$ cat config.mk
export PLATFORM = ihp-sg13g2
export DESIGN_NAME = mem_access_ctrl
export DESIGN_NICKNAME = d
export VERILOG_FILES = /design/src/rtl/mem_ctrl_pkg.sv /design/src/rtl/mem_access_ctrl_wait_counter.sv /design/src/rtl/mem_access_ctrl.sv
export SDC_FILE = /design/constraint.sdc
export NUM_CORES = 1
export LEC_CHECK = 0
export BUFFER_PORTS_ARGS = -buffer_cell sg13g2_buf_2
export CELL_PAD_IN_SITES_DETAIL_PLACEMENT = 1
export CELL_PAD_IN_SITES_GLOBAL_PLACEMENT = 2
export CORE_AREA = 18 18 81 84
export DETAILED_ROUTE_END_ITERATION = 8
export DIE_AREA = 0 0 99 102
export MAX_ROUTING_LAYER = Metal4
export PLACE_DENSITY_LB_ADDON = 0.1
export SLEW_MARGIN = 5
export SYNTH_ARGS = -nofsm -noshare
export SYNTH_HDL_FRONTEND = slang
export SYNTH_SLANG_ARGS = --single-unit
$ cat constraint.sdc
create_clock -name clk -period 1.11 [get_ports clk]
set_clock_uncertainty 0.1 [all_clocks]
set_input_delay 0.222 -clock clk [delete_from_list [all_inputs] [get_ports clk]]
set_output_delay 0.222 -clock clk [all_outputs]
set_load 0.05 [all_outputs]
$ cat src/rtl/mem_ctrl_pkg.sv
// Shared state encoding and constants for the memory access sequencer.
package mem_ctrl_pkg;

  typedef logic [2:0] state_t;

  localparam state_t IDLE     = 3'd0;
  localparam state_t LOAD_MAR = 3'd1;
  localparam state_t LOAD_MDR = 3'd2;
  localparam state_t RD_ACC   = 3'd3;
  localparam state_t WR_ACC   = 3'd4;
  localparam state_t RD_CAP   = 3'd5;
  localparam state_t DONE     = 3'd6;
  localparam state_t ERR      = 3'd7;

  localparam logic RW_READ  = 1'b0;
  localparam logic RW_WRITE = 1'b1;

  localparam int WAIT_CYCLES_DEF = 1;
  localparam int TIMEOUT_DEF     = 15;

endpackage

$ cat src/rtl/mem_access_ctrl_wait_counter.sv
// Loadable 4-bit down-counter that holds at zero; paces RAM wait states.
module wait_counter (
  input  logic       clk,
  input  logic       clr,
  input  logic       load,
  input  logic       dec,
  input  logic [3:0] load_val,
  output logic       zero
);

  logic [3:0] cnt;

  always_ff @(posedge clk or posedge clr) begin
    if (clr)
      cnt <= 4'd0;
    else if (load)
      cnt <= load_val;
    else if (dec && (cnt != 4'd0))
      cnt <= cnt - 4'd1;
  end

  assign zero = (cnt == 4'd0);

endmodule

$ cat src/rtl/mem_access_ctrl.sv
// Sequences one MAR/MDR/RAM transaction per start pulse.
// Optional access timeout enabled by defining MEM_TIMEOUT_EN.
//
// state    | meaning
// IDLE     | waiting for start, rw latched on accept
// LOAD_MAR | address on bus, MARin
// LOAD_MDR | write data on bus, MDRin from bus
// RD_ACC   | RAM read strobe, waiting for wait count and mem_ready
// WR_ACC   | RAM write strobe, waiting for wait count and mem_ready
// RD_CAP   | capture Mdatain into MDR
// DONE     | one-cycle completion pulse
// ERR      | one-cycle completion pulse with err (timeout build only)
module mem_access_ctrl
  import mem_ctrl_pkg::*;
#(
  parameter int WAIT_CYCLES = WAIT_CYCLES_DEF,
  parameter int TIMEOUT     = TIMEOUT_DEF
) (
  input  logic clk,
  input  logic clr,
  input  logic start,
  input  logic rw,
  input  logic mem_ready,
  output logic MARin,
  output logic MDRin,
  output logic MDRRead,
  output logic RAMread,
  output logic RAMwrite,
  output logic busy,
  output logic done,
  output logic err
);

  if (WAIT_CYCLES < 0 || WAIT_CYCLES > 15 || TIMEOUT < 1 || TIMEOUT > 255) begin : g_param_check
    $error("mem_access_ctrl: WAIT_CYCLES or TIMEOUT out of range");
  end

  state_t state, state_nxt;
  logic   rw_q;
  logic   in_acc;
  logic   wc_zero;
  logic   acc_exit;
  logic   timed_out;

  assign in_acc   = (state == RD_ACC) || (state == WR_ACC);
  assign acc_exit = wc_zero && mem_ready;

  // Reloads every cycle outside the access states, so entry always sees WAIT_CYCLES.
  wait_counter u_wait (
    .clk      (clk),
    .clr      (clr),
    .load     (!in_acc),
    .dec      (in_acc),
    .load_val (4'(WAIT_CYCLES)),
    .zero     (wc_zero)
  );

`ifdef MEM_TIMEOUT_EN
  logic [7:0] to_cnt;

  always_ff @(posedge clk or posedge clr) begin
    if (clr)
      to_cnt <= 8'd0;
    else if (!in_acc)
      to_cnt <= 8'd0;
    else
      to_cnt <= to_cnt + 8'd1;
  end

  // Fires on the TIMEOUT-th access cycle so ERR follows immediately after it.
  assign timed_out = ({1'b0, to_cnt} + 9'd1) >= 9'(TIMEOUT);
`else
  assign timed_out = 1'b0;
`endif

  always_ff @(posedge clk or posedge clr) begin
    if (clr)
      rw_q <= RW_READ;
    else if ((state == IDLE) && start)
      rw_q <= rw;
  end

  always_ff @(posedge clk or posedge clr) begin
    if (clr)
      state <= IDLE;
    else
      state <= state_nxt;
  end

  always_comb begin
    state_nxt = state;
    case (state)
      IDLE:     if (start) state_nxt = LOAD_MAR;
      LOAD_MAR: state_nxt = (rw_q == RW_WRITE) ? LOAD_MDR : RD_ACC;
      LOAD_MDR: state_nxt = WR_ACC;
      RD_ACC: begin
        if (acc_exit)       state_nxt = RD_CAP;
        else if (timed_out) state_nxt = ERR;
      end
      WR_ACC: begin
        if (acc_exit)       state_nxt = DONE;
        else if (timed_out) state_nxt = ERR;
      end
      RD_CAP:   state_nxt = DONE;
      DONE:     state_nxt = IDLE;
      ERR:      state_nxt = IDLE;
      default:  state_nxt = IDLE;
    endcase
  end

  always_comb begin
    MARin    = 1'b0;
    MDRin    = 1'b0;
    MDRRead  = 1'b0;
    RAMread  = 1'b0;
    RAMwrite = 1'b0;
    done     = 1'b0;
    err      = 1'b0;
    busy     = (state != IDLE);
    case (state)
      LOAD_MAR: MARin = 1'b1;
      LOAD_MDR: MDRin = 1'b1;
      RD_ACC: begin
        RAMread = 1'b1;
        MDRRead = 1'b1;
      end
      WR_ACC:   RAMwrite = 1'b1;
      RD_CAP: begin
        RAMread = 1'b1;
        MDRRead = 1'b1;
        MDRin   = 1'b1;
      end
      DONE:     done = 1'b1;
      ERR: begin
        done = 1'b1;
        err  = 1'b1;
      end
      default: ;
    endcase
  end

endmodule
==> summary.md, run 1 <==
| Metric | Value |
|---|---|
| Status | `complete, no violations` |
| Final Util | `0.2805` |
| Final Max Slew Viols | `0` |
| # Taps | `0` |
| DP Area | `between 900 and 1000 um2` |
| Commonest cells post-synth | `dfrbpq_1 (8), nand2_1 (5), a21oi_1 (4), and2_1 (4), o21ai_1 (4)` |
| Combinational share of power | `0.525` |
| Setup Crit Path Kind | `register to primary output` |
| Cells after Synth | `53` |
| Critical-path cell list | `nor2b_2 > nand2_2 > o21ai_1 > buf_4` |
| H-tree Lvls | `1` |
| Total gr overflow | `0` |
| Clock buffer depth | `2` |
| Hpwl dp | `approximately 1.3 mm` |
| Min cycle time layout | `around 1.1 ns` |
| Root Driver | `buf_2` |
| Post-Syn Area | `roughly 850 um2` |
| First-pass GRT wire length | `approximately 2.8 mm` |
| Die Y | `102 um` |
| Die area | `10,100 um2` |
| PwrDens | `~1300 nW/um2` |
| Slowest stage delay, CP | `approximately 0.22 ns` |
| Total CTS buffers | `3` |
| Die Wd | `roughly 99 um` |
| Drt drc | `0` |
| Syn avg cell area | `about 16 um2` |
| CP max FO | `4` |
| Core Rows | `17` |
| WHS Endpoint | `rw_q$_DFFE_PP0P_` |
| Most frequent cell after synthesis | `dfrbpq_1` |
| Starting Density | `0.2118` |
| Via-to-Cell Ratio | `about 5.5` |
| Final hold viol count | `0` |
| Buf+Inv Stages, Crit Path | `1` |
| Nets@finish | `just over 80` |
| Final Setup Violations | `0` |
| Crit end category | `primary output` |
| Layer with the highest usage | `Metal2` |
| Area leader, netlist | `dfrbpq_1` |
| Max IR drop VDD | `~10 mV` |
| CP required | `just under 0.8 ns` |
| Clock Sinks | `8` |
| Ant diodes | `0` |
| FF-to-FF path depth | `4` |
| Upper clock frequency limit | `~0.93 GHz` |
| P_leak | `~180 nW` |
| Slowest-stage cell, CP | `dfrbpq_2` |
| Post-synthesis register bit count | `8` |
| Port buffer count | `12` |
| FF-to-FF Start | `state[2]$_DFFE_PP0P_` |
| Reg-to-reg endpoint | `u_wait.cnt[0]$_DFFE_PP0P_` |
| Family with the most delay on the worst path | `flip-flops` |
| Final antenna-violating net count | `0` |
| Hold Path Depth | `2` |
| Top FF cell, synth | `dfrbpq_1` |
| Core footprint | `4010 um2` |
| CP arrival | `about 0.75 ns` |
| Worst min path class | `primary input to register` |
| Routed wire length | `around 1.7 mm` |
| Sw power | `between 0.0005 and 0.0006 W` |
| Top cells by area, synth | `dfrbpq_1 (46%), buf_16 (5.3%), a21oi_1 (4.3%), and2_1 (4.3%), nand2_1 (4.3%)` |
| Internal power | `0.0009121 W` |
| Initial antenna violation count | `0` |
| Metal4 usage | `0` |
| Max cap viols | `0` |
| Pre-Repair DR Iteration Count | `2` |
| Headroom to the max-slew limit | `0.9061` |
| # IOs | `13` |
| Switching Fraction | `0.3696` |
| Final instance area | `between 1000 and 1500 um2` |
| Top cell type's share of synthesized area | `0.4616` |
| GPL Wtd Cong | `~0.57` |
| Total Routing Usage GR | `0.03657` |
| Post-synth cell types | `22` |
| YS warnings | `1` |
| Proportion of layout cells with a drive suffix above 1 | `0.3816` |
| RSZ-0062 raised after global routing | `true` |
| GR Util Metal3 | `0.04608` |
| Sequential cell area fraction in the yosys report | `0.4616` |
| Clock transition at path regs | `0.05 ns` |
| Max-fanout violation count | `0` |
| Crit share post-route | `0.9650` |
| Layout Area Growth over Synthesis | `32.48%` |
| Reg power frac | `0.396` |
| CTS tree | `built` |
| Vias in the first global route | `459` |
| Clk pwr share | `0.079` |
| Worst-margin pin slew | `0.2354 ns` |
| Setup crit start kind | `register` |
| Global-route Metal2 utilization | `0.06112` |
| Syn_nets | `between 50 and 60` |
| Drt first-iter violations | `17` |
| Clock latency at the later pin of the worst-skew pair | `0.15 ns` |
| Hold path start | `rw` |
| Wire length per cell | `between 20 and 25 um` |
| Vias | `~420` |
| Largest net degree at the start of global routing | `9` |
| R2R setup slack | `0.18 ns` |
-- per-stage QoR --
stage | instances | TNS, ns | total power [W] | worst slack [ns] | hold slack, ns
after floorplan | 53 | -0.007031 | 0.001071 | -0.007031 | 0.1973
after global placement | 65 | 0 | 0.001156 | 0.1007 | 0.2257
after detailed placement | 65 | 0 | 0.001144 | 0.08180 | 0.2203
after CTS | 69 | 0 | 0.001331 | 0.001747 | 0.1500
after global routing | 76 | -0.1274 | 0.001553 | -0.03425 | 0.1550
final | 76 | 0 | 0.001447 | 0.03889 | 0.1621
-- worst register-to-register path, stage by stage (launching register included) --
cell and delay, ns:
dfrbpq_2 0.22, buf_1 0.09, buf_1 0.11, a22oi_1 0.16
or2_1 0.14
-- kinds of logic (layout without fill, tap and decap cells) --
group,after synthesis,count (layout),share of synthesized area
AOI/OAI and AO/OA,11,11,0.1260
buffers and inverters,6,29,0.08975
DFF,8,8,0.4616
muxes,1,1,0.02137
and+or+nand+nor,27,27,0.3013
-- routing by layer --
| metal | wire length (um) | vias to the layer above |
|---|---|---|
| Metal5 | 0 | - |
| Metal3 | 730 | 2 |
| Metal2 | 1006 | 185 |
| Metal1 | - | 232 |
| Metal4 | 5 | 0 |
-- how the worst max path moves through the flow --
stage,to,from,slack (ns),depth (start not counted)
floorplan,MDRin,state[2]$_DFFE_PP0P_,-0.007,3
global placement,MDRin,state[1]$_DFFE_PP0P_,0.10,4
detailed placement,MDRin,state[1]$_DFFE_PP0P_,0.08,4
CTS,MDRin,state[1]$_DFFE_PP0P_,0.002,4
global route,err,state[1]$_DFFE_PP0P_,-0.03,4
finish,MDRin,state[1]$_DFFE_PP0P_,0.04,4
-- layout make-up --
cell class,instances,area [um2]
multi-input cells,39,399.2
repair buffers,22,275.8
inverters,4,25.40
flip-flops and latches,8,397.4
clock buffers,3,27.22
fillers,309,2885
-- power by group through the flow --
stage                     logic (W)  clock network, W  registers [W]
final                      0.000760          0.000114       0.000573
after global routing       0.000829          0.000142       0.000582
after CTS                  0.000633          0.000125       0.000573
after detailed placement   0.000566                 0       0.000578
after global placement     0.000577                 0       0.000579
after floorplan            0.000514                 0       0.000556
-- layout by cell type, fill, tap and decap left out, drive strengths merged --
cell    Yosys  routed
dfrbpq      8       8
nor2        5       5
nor2b       1       1
nand2       5       5
a21oi       4       4
a22oi       2       2
nand4       1       1
a21o        1       1
o21ai       4       4
or2         1       1
nor3        3       3
nor4        1       1
buf         2      25
mux2        1       1
nand3       2       2
inv         4       4
and2        4       4
nand3b      1       1
nand2b      3       3
-- sequential cells by signal (all words and copies together), names as in the netlist --
register	count
u_wait.cnt	4
rw_q	1
state	3
-- timing repair --
item	in CTS	in global routing
setup buffers	1	7
endpoints found under the setup margin	4	6
gates cloned	0	0
hold buffers	0	0
gates resized for setup	6	12
pin swaps	0	6
No activity file was read; power rests on OpenSTA's default activity.
==> run 2: changes to the inputs <==
--- a/config.mk
+++ b/config.mk
@@ -8,9 +8,9 @@
 export BUFFER_PORTS_ARGS = -buffer_cell sg13g2_buf_2
 export CELL_PAD_IN_SITES_DETAIL_PLACEMENT = 1
 export CELL_PAD_IN_SITES_GLOBAL_PLACEMENT = 2
-export CORE_AREA = 18 18 81 84
+export CORE_AREA = 20 20 83 86
 export DETAILED_ROUTE_END_ITERATION = 8
-export DIE_AREA = 0 0 99 102
+export DIE_AREA = 0 0 103 106
 export MAX_ROUTING_LAYER = Metal4
 export PLACE_DENSITY_LB_ADDON = 0.1
 export SLEW_MARGIN = 5
==> constraint.sdc (replaced) <==
create_clock -name clk -period 1.1 [get_ports clk]
set_clock_uncertainty 0.1 [all_clocks]
set_input_delay 0.22 -clock clk [delete_from_list [all_inputs] [get_ports clk]]
set_output_delay 0.22 -clock clk [all_outputs]
set_load 0.05 [all_outputs]
==> summary.md, run 2 (synthesized netlist as in run 1, its figures left out) <==
| Metric | Value |
|---|---|
| Status | `complete, no violations` |
| R2R setup slack | `0.18 ns (about the same)` |
| RSZ-0062 raised after global routing | `true` |
| Multi-input logic area | `391.9 um2 (-1.8%)` |
| CP max FO | `7 (+3)` |
| Vias | `389 (-7.2%)` |
| Most frequent cells in the layout | `buf_2 (10), buf_4 (5), buf_1 (5), dfrbpq_1 (5)` |
| Sw power | `0.0005070 W (-5.2%)` |
| Clk pwr share | `0.087 (+0.008)` |
| Vias in the first global route | `437 (-4.8%)` |
| Final antenna-violating net count | `0 (unchanged)` |
| Starting Density | `0.2250 (+0.01324)` |
| Max IR drop VDD | `6.841 mV (-31%)` |
| Cts hold-fix bufs | `0 (unchanged)` |
| Combinational share of power | `0.468 (-0.057)` |
| Setup crit start kind | `register` |
| Hold path start | `rw` |
| Drt first-iter violations | `4 (-13)` |
| Reg power frac | `0.444 (+0.048)` |
| Final Max Slew Viols | `0 (unchanged)` |
| First-pass GRT wire length | `2.613 mm (-6.9%)` |
| FF-to-FF Start | `state[1]$_DFFE_PP0P_` |
| Filler cells | `301 (-2.6%)` |
| GPL Wtd Cong | `0.6184 (+8.6%)` |
| Core Rows | `16 (-1)` |
| Overall power | `0.001313 W (-9.3%)` |
| Hpwl dp | `1.341 mm (+2.9%)` |
| CTS tree | `built` |
| Biggest regs | `u_wait.cnt x4, state x3, rw_q x1` |
| Total gr overflow | `0 (unchanged)` |
| Largest register by flop count | `u_wait.cnt` |
| Drt drc | `0 (unchanged)` |
| Clock transition at path regs | `0.05 ns (about the same)` |
| Largest net degree at the start of global routing | `9 (unchanged)` |
| # IOs | `13 (unchanged)` |
| Headroom to the max-slew limit | `0.9080 (+0.001941)` |
| Via-to-Cell Ratio | `5.479 (-0.62%)` |
| Worst-margin pin slew | `0.2306 ns (-0.004868 ns)` |
| Wire length per cell | `23.75 um (+3.5%)` |
| Reg-to-reg endpoint | `u_wait.cnt[3]$_DFFE_PP0P_` |
| Max FFs per register | `4 (unchanged)` |
| Proportion of layout cells with a drive suffix above 1 | `0.3803 (-0.001297)` |
| Final Setup Violations | `0 (unchanged)` |
| Clock Sinks | `8 (unchanged)` |
| Crit share post-route | `0.9843` |
| CP arrival | `0.76 ns (about the same)` |
| Setup Crit Path Kind | `register to primary output` |
| Final hold viol count | `0 (unchanged)` |
| H-tree Lvls | `1 (unchanged)` |
| Ant diodes | `0 (unchanged)` |
| Upper clock frequency limit | `0.9236 GHz` |
| Initial antenna violation count | `0 (unchanged)` |
| CP required | `0.78 ns (about the same)` |
| Die Wd | `103 um (+4.0%)` |
| Max cap viols | `0 (unchanged)` |
| Crit end category | `primary output` |
| Max-fanout violation count | `0 (unchanged)` |
| Die Y | `106 um (+3.9%)` |
| Total CTS buffers | `3 (unchanged)` |
| PwrDens | `1295 nW/um2 (+0.63%)` |
| Port buffer count | `12 (unchanged)` |
| Internal power | `0.0008058 W (-12%)` |
| Final Util | `0.2688 (-0.01179)` |
| Layout Area Growth over Synthesis | `19.44%` |
| FF-to-FF path depth | `4 (unchanged)` |
| Hold Path Depth | `2 (unchanged)` |
| Routed wire length | `1.686 mm (-3.3%)` |
| # Taps | `0 (unchanged)` |
| Core footprint | `3774 um2 (-5.9%)` |
| Root Driver | `buf_2` |
| Nets@finish | `78 (-6.0%)` |
| Switching Fraction | `0.3862 (+0.01656)` |
| P_leak | `168.7 nW (-5.7%)` |
| Total Routing Usage GR | `0.03249 (-0.004088)` |
| WHS Endpoint | `rw_q$_DFFE_PP0P_` |
| Clock buffer depth | `2 (unchanged)` |
| Clock latency at the later pin of the worst-skew pair | `0.15 ns (about the same)` |
| Worst min path class | `primary input to register` |
| Min cycle time layout | `roughly 1.1 ns` |
| Reg area | `397.4 um2 (unchanged)` |
| Die area | `10,920 um2 (+8.1%)` |
| Pre-Repair DR Iteration Count | `2 (unchanged)` |
| Commonest non-fill, non-tap cell in the layout | `buf_2` |
==> run 2: cell count changes in the layout (fill, tap and decap cells not counted) <==
cell	delta
nand2_2	-1
nand2b_2	-1
buf_4	+4
buf_2	+1
buf_8	-6
nand2_1	+1
and2_2	+1
buf_1	-4
and2_1	-1
nand2b_1	+1
==> run 2: layout make-up <==
class | count | area share
Clock buffer | 3 | 0.02683
Inverter | 4 | 0.02504
Sequential cell | 8 | 0.3918
Multi-Input combinational cell | 39 | 0.3864
Timing Repair Buffer | 17 | 0.1699
==> run 2: worst max path at each step <==
stage,start,end,cells past startpoint
after floorplan,state[2]$_DFFE_PP0P_,MDRin,3
after global placement,state[1]$_DFFE_PP0P_,MDRin,4
after detailed placement,state[1]$_DFFE_PP0P_,MDRin,4
after CTS,state[1]$_DFFE_PP0P_,MDRin,4
after global routing,state[1]$_DFFE_PP0P_,MDRin,4
final,state[1]$_DFFE_PP0P_,MDRin,4
==> run 2: timing repair <==
action	in CTS	in global routing
setup buffers	1	2
setup endpoints to repair	5	5
gates resized for setup	6	4
==> run 2: worst max-delay path, stage by stage (launching register included) <==
cell and delay [ns]:
dfrbpq_2 0.23, nor2b_2 0.13, nand2_1 0.06, o21ai_1 0.05, buf_4 0.15
==> run 2: metrics by stage <==
stage | setup TNS [ns] | area [um2] | hold slack (ns) | cells | setup slack, ns
floorplan | -0.01503 | 872.7 | 0.1973 | 53 | -0.01503
global placement | 0 | 927.2 | 0.2198 | 65 | 0.09866
detailed placement | 0 | 927.2 | 0.2153 | 65 | 0.07917
CTS | -0.0005720 | 978.0 | 0.1511 | 69 | -0.0005720
global route | -0.1114 | 1014 | 0.1423 | 71 | -0.04700
finish | 0 | 1014 | 0.1587 | 71 | 0.01725
==> run 2: power by group through the flow <==
stage | Sequential (W) | Clock (W) | Combinational, W
floorplan | 0.000561 | 0 | 0.000520
global placement | 0.000580 | 0 | 0.000586
detailed placement | 0.000581 | 0 | 0.000575
CTS | 0.000587 | 0.000123 | 0.000599
global route | 0.000601 | 0.000132 | 0.000665
finish | 0.000583 | 0.000115 | 0.000615
==> run 2: layer usage <==
layer / up-vias / wire length (um) / global-route usage
Metal5: - / 0 / -
Metal4: 0 / 2 / 0
Metal3: 2 / 791 / 0.04180
Metal2: 165 / 891 / 0.05195
Metal1: 222 / - / -
==> run 3: changes to the inputs <==
--- a/config.mk
+++ b/config.mk
@@ -11,6 +11,7 @@
 export CORE_AREA = 20 20 83 86
 export DETAILED_ROUTE_END_ITERATION = 8
 export DIE_AREA = 0 0 103 106
+export GPL_ROUTABILITY_DRIVEN = 0
 export MAX_ROUTING_LAYER = Metal4
 export PLACE_DENSITY_LB_ADDON = 0.1
 export SLEW_MARGIN = 5
==> constraint.sdc (replaced) <==
create_clock -name clk -period 1.1 [get_ports clk]
set_clock_uncertainty 0.1 [all_clocks]
set_input_delay 0.055 -clock clk [delete_from_list [all_inputs] [get_ports clk]]
set_output_delay 0.055 -clock clk [all_outputs]
set_load 0.05 [all_outputs]
==> summary.md, run 3 (synthesized netlist as in run 1, its figures left out) <==
| Metric | Value |
|---|---|
| P_leak | `172.7 nW (+2.4%)` |
| Final hold viol count | `0 (unchanged)` |
| Most frequent cells in the layout | `buf_2 (15), dfrbpq_1 (7), nand2_1 (5)` |
| Family with the most delay on the worst path | `flip-flops` |
| Crit share post-route | `0.9101 (-0.07417)` |
| Critical-path cell list | `inv_1 > nand2_1 > o21ai_1 > buf_2` |
| Final Max Slew Viols | `0 (unchanged)` |
| Drt drc | `0 (unchanged)` |
| Largest register by flop count | `u_wait.cnt` |
| Final setup TNS | `0 ns (unchanged)` |
| CTS tree | `built` |
| Routed wire length | `1.685 mm (about the same)` |
| Ant diodes | `0 (unchanged)` |
| Worst-margin pin slew | `0.2247 ns (-0.005889 ns)` |
| # IOs | `13 (unchanged)` |
| Die area | `10,920 um2 (unchanged)` |
| Final Util | `0.2615 (-0.007212)` |
| PwrDens | `1278 nW/um2 (-1.2%)` |
| Total CTS buffers | `3 (unchanged)` |
| Nets@finish | `77 (-1.3%)` |
| Post-CTS Setup Inserts | `0 (-1)` |
| Worst min path class | `primary input to register` |
| Min cycle time layout | `1.001 ns (-0.08159 ns)` |
| H-tree Lvls | `1 (unchanged)` |
| Proportion of layout cells with a drive suffix above 1 | `0.3143 (-0.06600)` |
| RSZ-0062 raised after global routing | `false` |
| Clock buffer depth | `2 (unchanged)` |
| # Taps | `0 (unchanged)` |
| Final Setup Violations | `0 (unchanged)` |
| CP arrival | `0.85 ns (+0.09 ns)` |
| Total gr overflow | `0 (unchanged)` |
| FF-to-FF path depth | `4 (unchanged)` |
| Commonest non-fill, non-tap cell in the layout | `buf_2` |
| Total Routing Usage GR | `0.03086 (-0.001624)` |
| Crit end category | `primary output` |
| Drt first-iter violations | `10 (+6)` |
| Die Wd | `103 um (unchanged)` |
| Starting Density | `0.2250 (unchanged)` |
| Layout Area Growth over Synthesis | `16.24%` |
| Setup crit start kind | `register` |
| Biggest regs | `u_wait.cnt x4, state x3, rw_q x1` |
| Vias | `392 (+0.77%)` |
| Setup Crit Path Kind | `register to primary output` |
| Initial antenna violation count | `0 (unchanged)` |
| Wire length per cell | `24.07 um (+1.4%)` |
| Vias in the first global route | `423 (-3.2%)` |
| First-pass GRT wire length | `2.577 mm (-1.4%)` |
| CP max FO | `7 (unchanged)` |
| R2R setup slack | `0.15 ns (-0.03 ns)` |
| Final antenna-violating net count | `0 (unchanged)` |
| Status | `complete, no violations` |
| Core footprint | `3774 um2 (unchanged)` |
| Buf+Inv Stages, Crit Path | `2 (+1)` |
| Filler cells | `280 (-7.0%)` |
| Max FFs per register | `4 (unchanged)` |
| Hpwl dp | `1.309 mm (-2.4%)` |
| Root Driver | `buf_2` |
| Clock latency at the later pin of the worst-skew pair | `0.15 ns (about the same)` |
| Die Y | `106 um (unchanged)` |
| Pre-Repair DR Iteration Count | `2 (unchanged)` |
| Clock Sinks | `8 (unchanged)` |
| Slowest stage delay, CP | `0.23 ns (about the same)` |
| Upper clock frequency limit | `0.9988 GHz (+8.1%)` |
| Clock transition at path regs | `0.05 ns (about the same)` |
| Max cap viols | `0 (unchanged)` |
| Final cell count without fillers | `70 (-1.4%)` |
| Max-fanout violation count | `0 (unchanged)` |
| CP Depth | `4 (unchanged)` |
| Hold Path Depth | `3 (+1)` |
| Reg area | `393.7 um2 (-0.91%)` |
| Multi-input logic area | `386.5 um2 (-1.4%)` |
| Post-Place Cells | `65 (unchanged)` |
| Via-to-Cell Ratio | `5.600 (+2.2%)` |
| Port buffer count | `12 (unchanged)` |
| Core Rows | `16 (unchanged)` |
| Headroom to the max-slew limit | `0.9104 (+0.002349)` |
| CP required | `0.94 ns (+0.16 ns)` |
| Slowest-stage cell, CP | `dfrbpq_2` |
| Largest net degree at the start of global routing | `9 (unchanged)` |
| Max IR drop VDD | `3.883 mV (-43%)` |
==> run 3: cell count changes in the layout (fill, tap and decap cells not counted), sizes merged <==
cell         before  now
dlygate4sd3       0    2
buf              20   17
==> run 3: worst min-delay path, delay by kind of cell <==
family | cells | cell delay [ns]
simple gates | 2 | 0.12
buf+inv | 1 | 0.07
==> run 3: worst paths after layout <==
path                                       from                   endpoint
min in group asynchronous                   clr       state[1]$_DFFE_PP0P_
hold reg to reg                rw_q$_DFFE_PP0P_           rw_q$_DFFE_PP0P_
max in group asynchronous                   clr       state[2]$_DFFE_PP0P_
setup reg to reg           state[2]$_DFFE_PP0P_  u_wait.cnt[0]$_DFFE_PP0P_
hold / removal                        mem_ready       state[1]$_DFFE_PP0P_
setup / recovery           state[1]$_DFFE_PP0P_                      MDRin
==> run 3: final cells by class <==
| type | instances | area share |
|---|---|---|
| clock buffers | 3 | 0.02757 |
| inverters | 4 | 0.02390 |
| multi-input cells | 39 | 0.3915 |
| flip-flops and latches | 8 | 0.3989 |
| repair buffers | 16 | 0.1581 |
==> run 3: through the flow <==
stage          cell area [um2]  setup slack [ns]  power (W)  hold WS, ns
2_1_floorplan            854.6           0.09091   0.001059      0.08296
3_3_place_gp             925.3            0.1120   0.001169       0.1486
3_5_place_dp             925.3            0.1421   0.001163       0.1497
4_1_cts                  985.2           0.01345   0.001286      0.02422
5_1_grt                  987.0          0.003105   0.001336      0.03631
6_report                 987.0           0.09884   0.001262      0.02596
==> run 3: layer usage <==
metal	share of wire	track usage	vias up	wire, um
Metal1	-	-	221	-
Metal2	0.56	0.05333	171	943
Metal3	0.44	0.03687	0	742
Metal4	0	0	0	0
Metal5	0	-	-	0
==> run 3: report_power, final <==
| part | internal, W | switching, W |
|---|---|---|
| logic | 0.000203 | 0.000353 |
| clock network | 0.0000540 | 0.0000640 |
| registers | 0.000506 | 0.0000816 |
| total | 0.000763 | 0.000499 |
==> run 3: repair_timing <==
action                     in CTS  in global routing
hold endpoints to repair        2                  0
resized for setup               0                  1
hold buffers                    2                  0
setup endpoints to repair       0                  3
